**config.mk**
```make
export PLATFORM = ihp-sg13g2
export DESIGN_NAME = count_disp_scan
export DESIGN_NICKNAME = d
export VERILOG_FILES = /design/src/rtl/count_disp_scan.sv
export SDC_FILE = /design/constraint.sdc
export NUM_CORES = 1
export LEC_CHECK = 0
export BUFFER_PORTS_ARGS = -buffer_cell sg13g2_buf_2
export CORE_AREA = 25 25 161 164
export CTS_CLUSTER_DIAMETER = 120
export DETAILED_ROUTE_END_ITERATION = 12
export DIE_AREA = 0 0 186 189
export SLEW_MARGIN = 15
export SYNTH_ARGS = -nofsm -noshare
export SYNTH_HDL_FRONTEND = slang
export SYNTH_SLANG_ARGS = --single-unit
```
**constraint.sdc**
```tcl
create_clock -name clk -period 1.7 [get_ports clk]
set_clock_uncertainty 0.1 [all_clocks]
set_input_delay 0.085 -clock clk [delete_from_list [all_inputs] [get_ports clk]]
set_output_delay 0.085 -clock clk [all_outputs]
set_load 0.05 [all_outputs]
```
**src/rtl/count_disp_scan.sv**
```systemverilog
// Display stage for the 4-bit counter: keeps a 4-deep history of sampled counts
// and scans it onto a 4-digit common-anode seven-segment display in hex.
module count_disp_scan #(
    parameter int SCAN_DIV = 50000,
    parameter int DIV_W    = 16
) (
    input  logic       clk,
    input  logic       reset,
    input  logic [3:0] din,
    input  logic       sample,
    output logic [6:0] seg,
    output logic       dp,
    output logic [3:0] an,
    output logic [3:0] hist_valid
);

    logic [3:0]       h_reg [4];
    logic [3:0]       valid_reg;
    logic [DIV_W-1:0] presc_reg;
    logic [1:0]       idx_reg;
    logic [6:0]       seg_reg;
    logic             dp_reg;
    logic [3:0]       an_reg;
    logic             wrap;

    // Active-low abcdefg patterns, seg[6] = a.
    function automatic logic [6:0] hex_pattern(input logic [3:0] v);
        case (v)
            4'h0:    return 7'b0000001;
            4'h1:    return 7'b1001111;
            4'h2:    return 7'b0010010;
            4'h3:    return 7'b0000110;
            4'h4:    return 7'b1001100;
            4'h5:    return 7'b0100100;
            4'h6:    return 7'b0100000;
            4'h7:    return 7'b0001111;
            4'h8:    return 7'b0000000;
            4'h9:    return 7'b0000100;
            4'hA:    return 7'b0001000;
            4'hB:    return 7'b1100000;
            4'hC:    return 7'b0110001;
            4'hD:    return 7'b1000010;
            4'hE:    return 7'b0110000;
            default: return 7'b0111000;
        endcase
    endfunction

    assign wrap = (presc_reg == DIV_W'(SCAN_DIV - 1));

    // History shift register: slot 0 takes din, every other slot takes its neighbour.
    genvar gi;
    generate
        for (gi = 0; gi < 4; gi++) begin : g_hist
            always_ff @(posedge clk) begin
                if (reset) begin
                    h_reg[gi] <= 4'h0;
                end else if (sample) begin
                    if (gi == 0) h_reg[gi] <= din;
                    else         h_reg[gi] <= h_reg[(gi == 0) ? 0 : gi - 1];
                end
            end
        end
    endgenerate

    always_ff @(posedge clk) begin
        if (reset) begin
            valid_reg <= 4'b0000;
            presc_reg <= '0;
            idx_reg   <= 2'd0;
            an_reg    <= 4'b1111;
            seg_reg   <= 7'b1111111;
            dp_reg    <= 1'b1;
        end else begin
            if (sample) valid_reg <= {valid_reg[2:0], 1'b1};
            if (wrap) begin
                presc_reg <= '0;
                idx_reg   <= idx_reg + 2'd1;
            end else begin
                presc_reg <= presc_reg + DIV_W'(1);
            end
            // Outputs use the pre-edge idx/history so a digit switch lands one cycle late.
            an_reg  <= ~(4'b0001 << idx_reg);
            seg_reg <= valid_reg[idx_reg] ? hex_pattern(h_reg[idx_reg]) : 7'b1111111;
            dp_reg  <= ~((idx_reg == 2'd0) && valid_reg[0]);
        end
    end

    assign seg        = seg_reg;
    assign dp         = dp_reg;
    assign an         = an_reg;
    assign hist_valid = valid_reg;

endmodule

```
Word-level counts from Yosys, hierarchy flattened. Memories as Yosys holds them, arrays and structs flattened. A register that Yosys moved wholly into a read port is not among the register bits. Cells that the tools add are included.

Reductions and logical operators: 4. Equality and inequality tests: 1. Bitwise gates (word level): 7. Add/sub/neg operators: 2. Order comparisons: 1. Shift operators: 1. Multiplexer cells: 13.

Operators by type and width (count): $add 16x1->16 const B (1); $eq 16x16->1 const B (1); $mux 4 (4); $mux 1 (6); $mux 2 (2); $not 4->4 (1); $or 1x1->1 (4); $reduce_or 2->1 (2); $shl 1x2->4 const A (1); $lt 2x3->1 const B (1); $add 2x1->2 const B (1); $bmux 1 s2 (1); $logic_not 2->1 (1); $not 1->1 (2); $logic_and 1x1->1 (1).

Bits in read-only memories: 112. Word-level logic and storage cells: 36. Memory bits (writable): 16. Register bits: 27. Memories kept: 2.

Memories: (no name shown) (words 16, bits a word 7, rd ports 1, clocked after Yosys merged registers in 1, wr ports 0, RTL line 28) `case (v)`; h_reg (words 4, bits a word 4, rd ports 4, clocked after Yosys merged registers in 1, wr ports 4, RTL line 17) `logic [3:0] h_reg [4];`.

Logic depth before layout (Yosys ltp).
Depth in word-level cells: 4. Gate-level depth with buffers: 7.

Worst setup path after synthesis. OpenSTA, ideal clock, no wires.

Path type: flip-flop to flip-flop. Start: register presc_reg[0]. End: register presc_reg[8]. Setup slack: 0.441 ns. Cell stages (with the launch flop): 8. Data required time: 1.481 ns. Library setup time: 0.119 ns. Buffers on the path: 2. Period minus slack after synthesis: 1.259 ns. Arrival time: 1.040 ns. Cell sequence: dfrbpq_1 > nand4_1 > nor4_2 > and3_1 > or2_1 > buf_8 > buf_16 > nor2_2.

Longest elaborated chain between the ends: 2.

Ends and longest elaborated chain: start, declared (RTL line 19) `logic [DIV_W-1:0] presc_reg;`; start signal, assigned (RTL line 79) `presc_reg <= presc_reg + DIV_W'(1);`; branches (longest 2 deep; another with $add 16x1->16).

Several ways; the timed one is not identified. A chain may end at the register's enable or synchronous reset.

Final worst setup path.
Start: register presc_reg[0]. End: register presc_reg[13].

The elaborated chain is that of the path after synthesis.

==> qor.yml <==
hold_viol_final: 0
core_area_mm2: 0.0184
synth-seq-area-share_pct: 56.7
maxSlewViolCount: 0
cts_sinks: 52
power.switching_uw: 363
clk_pin_slew_ns: 0.05
syn_avg_cell_area_um2: 18.7
drive_above_1_share_pct: 13.6
die_height_um: 189
fin_crit_sh_pct: 80.1
layout.area.seq_mm2: 0.00255
synth_top_cell_by_area: "dfrbpq_1"
via_count: 1802
antenna_left: 0
crit_fanout: 8
clk_latency_ns: 0.24
synth-compound-area-share_pct: 6.55
cp_data_required_time_ns: 1.73
place_congestion: 0.501
via_per_inst: 5.33
drt-pass1-iter-count: 4
reg2reg_depth: 6
ys.flop_type: "dfrbpq_1"
ys_ff_latch: 52
die-area_mm2: 0.0352
vdd_drop_max_uv: 4750
synthCells: 240
syn_area_mm2: 0.00449
top_level_ports: 23
drtIter0Drc: 90
rsz0062_at_grt: "no"
power_density_mw_per_mm2: 427
yosysTopAreaCellShare_pct: 56.7
ctsHoldBuffers: 9
synthXorXnorAreaFrac_pct: 5.49
syn_to_final_growth_pct: 19.0
crit_arrival_ns: 1.39
multi_input_area_mm2: 0.00177
ff2ff_setup_slack_ns: 0.34
switching_share_pct: 15.9
post_synth_num_cell_types: 28
ys_top_cells_by_count: "52 x dfrbpq_1, 36 x nand2_1, 24 x nand2b_1, 22 x a21oi_1, 16 x nor2_1"
antenna_found_initial: 0
n_fill_cell: 1249
status: "finished clean"
fin_nets: 343
hold_depth: 3
clockBufferDepth: 2
hold_path_class: "in -> reg"
grt_pass1_vias: 1806
synth_comb_area_leader: "simple AND/OR/NAND/NOR gates"
clockPowerShare_pct: 20.4
p_leak_uw: 0.833
route.detailed.drc: 0
combinationalPowerShare_pct: 6.6
fin_tns_setup_ns: 0
worstPathCellList: "nand4_1 -> nor4_2 -> and3_1 -> or2_1 -> buf_8 -> nor2_1"
avgRoutedWirePerCell_um: 19.0
diodes: 0
grt_pass1_wl_um: 10600
synth_area_leaders: "dfrbpq_1 57%, nand2_1 5.8%, nand2b_1 4.8%"
taps: 0
rr_startpoint: "presc_reg[0]"
io_buffers: 22
yosysWarnings: 1
slew_headroom_pct: 89.1
slowest_stage: "dfrbpq_1"
yosys.cell_count.top_type: "dfrbpq_1"
startpoint: "presc_reg[0]"
highest_layer: "Metal4"
yosys.area_share.simple_pct: 23.1
post-route-min-period_ns: 1.36
place_hpwl_um: 4900
critical_path_class: "reg -> reg"
grt.overflow.total: 0
min_to: "h_reg[0][3]"
wirelength_um: 6420
rows: 36
drv_cap: 0
track_usage_pct: 2.65
dr_wl_metal3_um: 2580
hold_start: "sample"
pwr-share-seq_pct: 73.1
critPathMaxStageDelay_ns: 0.25
design_power_total_uw: 2280
setup_violations: 0
cts_setup_buffers: 0
initial_core_util_pct: 24.4
cts-root-buf: "buf_4"
cts_tree: "done"
grt_max_degree: 9
start_kind: "flop"
tightest_slew_ns: 0.273
wl_metal2_um: 3660
end_kind: "flop"
cts_resized: 0
cts_made_buffers: 9
max_freq_mhz: 735
fanout_violations: 0
wl_metal4_um: 179
reg2reg_to: "presc_reg[13]"
cts_htree_levels: 3
p_int_uw: 1920
die_w_um: 186
muxShareOfSynthArea_pct: 4.24
==> how the worst max path moves through the flow <==
stage                               end  slack [ns]  cells past startpoint
after floorplan            presc_reg[8]        0.44                      7
after global placement    presc_reg[14]        0.38                      6
after detailed placement  presc_reg[13]        0.33                      6
after CTS                 presc_reg[13]        0.32                      6
after global routing      presc_reg[13]        0.24                      6
final                     presc_reg[13]        0.34                      6
==> final cells by class <==
class	instances	area share [%]
sequential	52	47.7
tie	52	7.06
inverter	4	0.407
multi-input combinational	171	33.1
clock inverter	4	0.407
timing repair buffer	46	8.90
clock buffer	9	2.44
==> kinds of logic (layout without fill, tap and decap cells) <==
group / after synthesis / in the layout
buffers and inverters: 16 / 63
and+or+nand+nor: 117 / 117
AOI/OAI and AO/OA: 32 / 32
DFF: 52 / 52
other: 1 / 52
muxes: 5 / 5
xor gates and xnor gates: 17 / 17
==> per-layer routing <==
layer / track usage [%] / vias to the layer above
Metal3: 3.89 / 34
Metal2: 7.02 / 785
Metal5: 0 / -
Metal4: 0 / 0
Metal1: - / 983
==> power by group through the flow <==
stage | registers (uW) | logic [uW] | clock network, uW
2_1_floorplan | 1710 | 83.0 | 0
5_1_grt | 1670 | 166 | 528
3_5_place_dp | 1690 | 138 | 0
4_1_cts | 1660 | 151 | 488
6_report | 1670 | 150 | 464
3_3_place_gp | 1690 | 135 | 0
==> layout by cell type, fill, tap and decap left out, types with 5 or more instances in the layout <==
| cell type | n |
|---|---|
| tiehi | 52 |
| o21ai_1 | 9 |
| buf_1 | 12 |
| xor2_1 | 9 |
| nor2_2 | 10 |
| xnor2_1 | 8 |
| mux4_1 | 5 |
| nor2_1 | 16 |
| a21oi_1 | 22 |
| buf_2 | 24 |
| nand4_1 | 5 |
| dlygate4sd3_1 | 9 |
| inv_1 | 8 |
| nand3_1 | 6 |
| buf_4 | 9 |
| nand2b_1 | 24 |
| dfrbpq_1 | 52 |
| nand2_1 | 36 |
==> worst max-delay path: cells and delay by family, from the launching register on <==
family        cells  cell delay, ns
flops             1            0.25
simple gates      5            0.76
buf+inv           1            0.15
==> through the flow <==
stage          setup WS, ns  instances  hold slack, ns  utilization, %  area (um^2)
6_report              0.339        338          0.0155            29.0         5340
5_1_grt               0.244        338          0.0199            29.0         5340
4_1_cts               0.320        338         0.00570            29.0         5340
3_5_place_dp          0.333        316           0.173            27.4         5040
3_3_place_gp          0.382        316           0.169            27.4         5040
2_1_floorplan         0.441        291          0.0949               -         4860
Power figures use the tool's default switching activity.
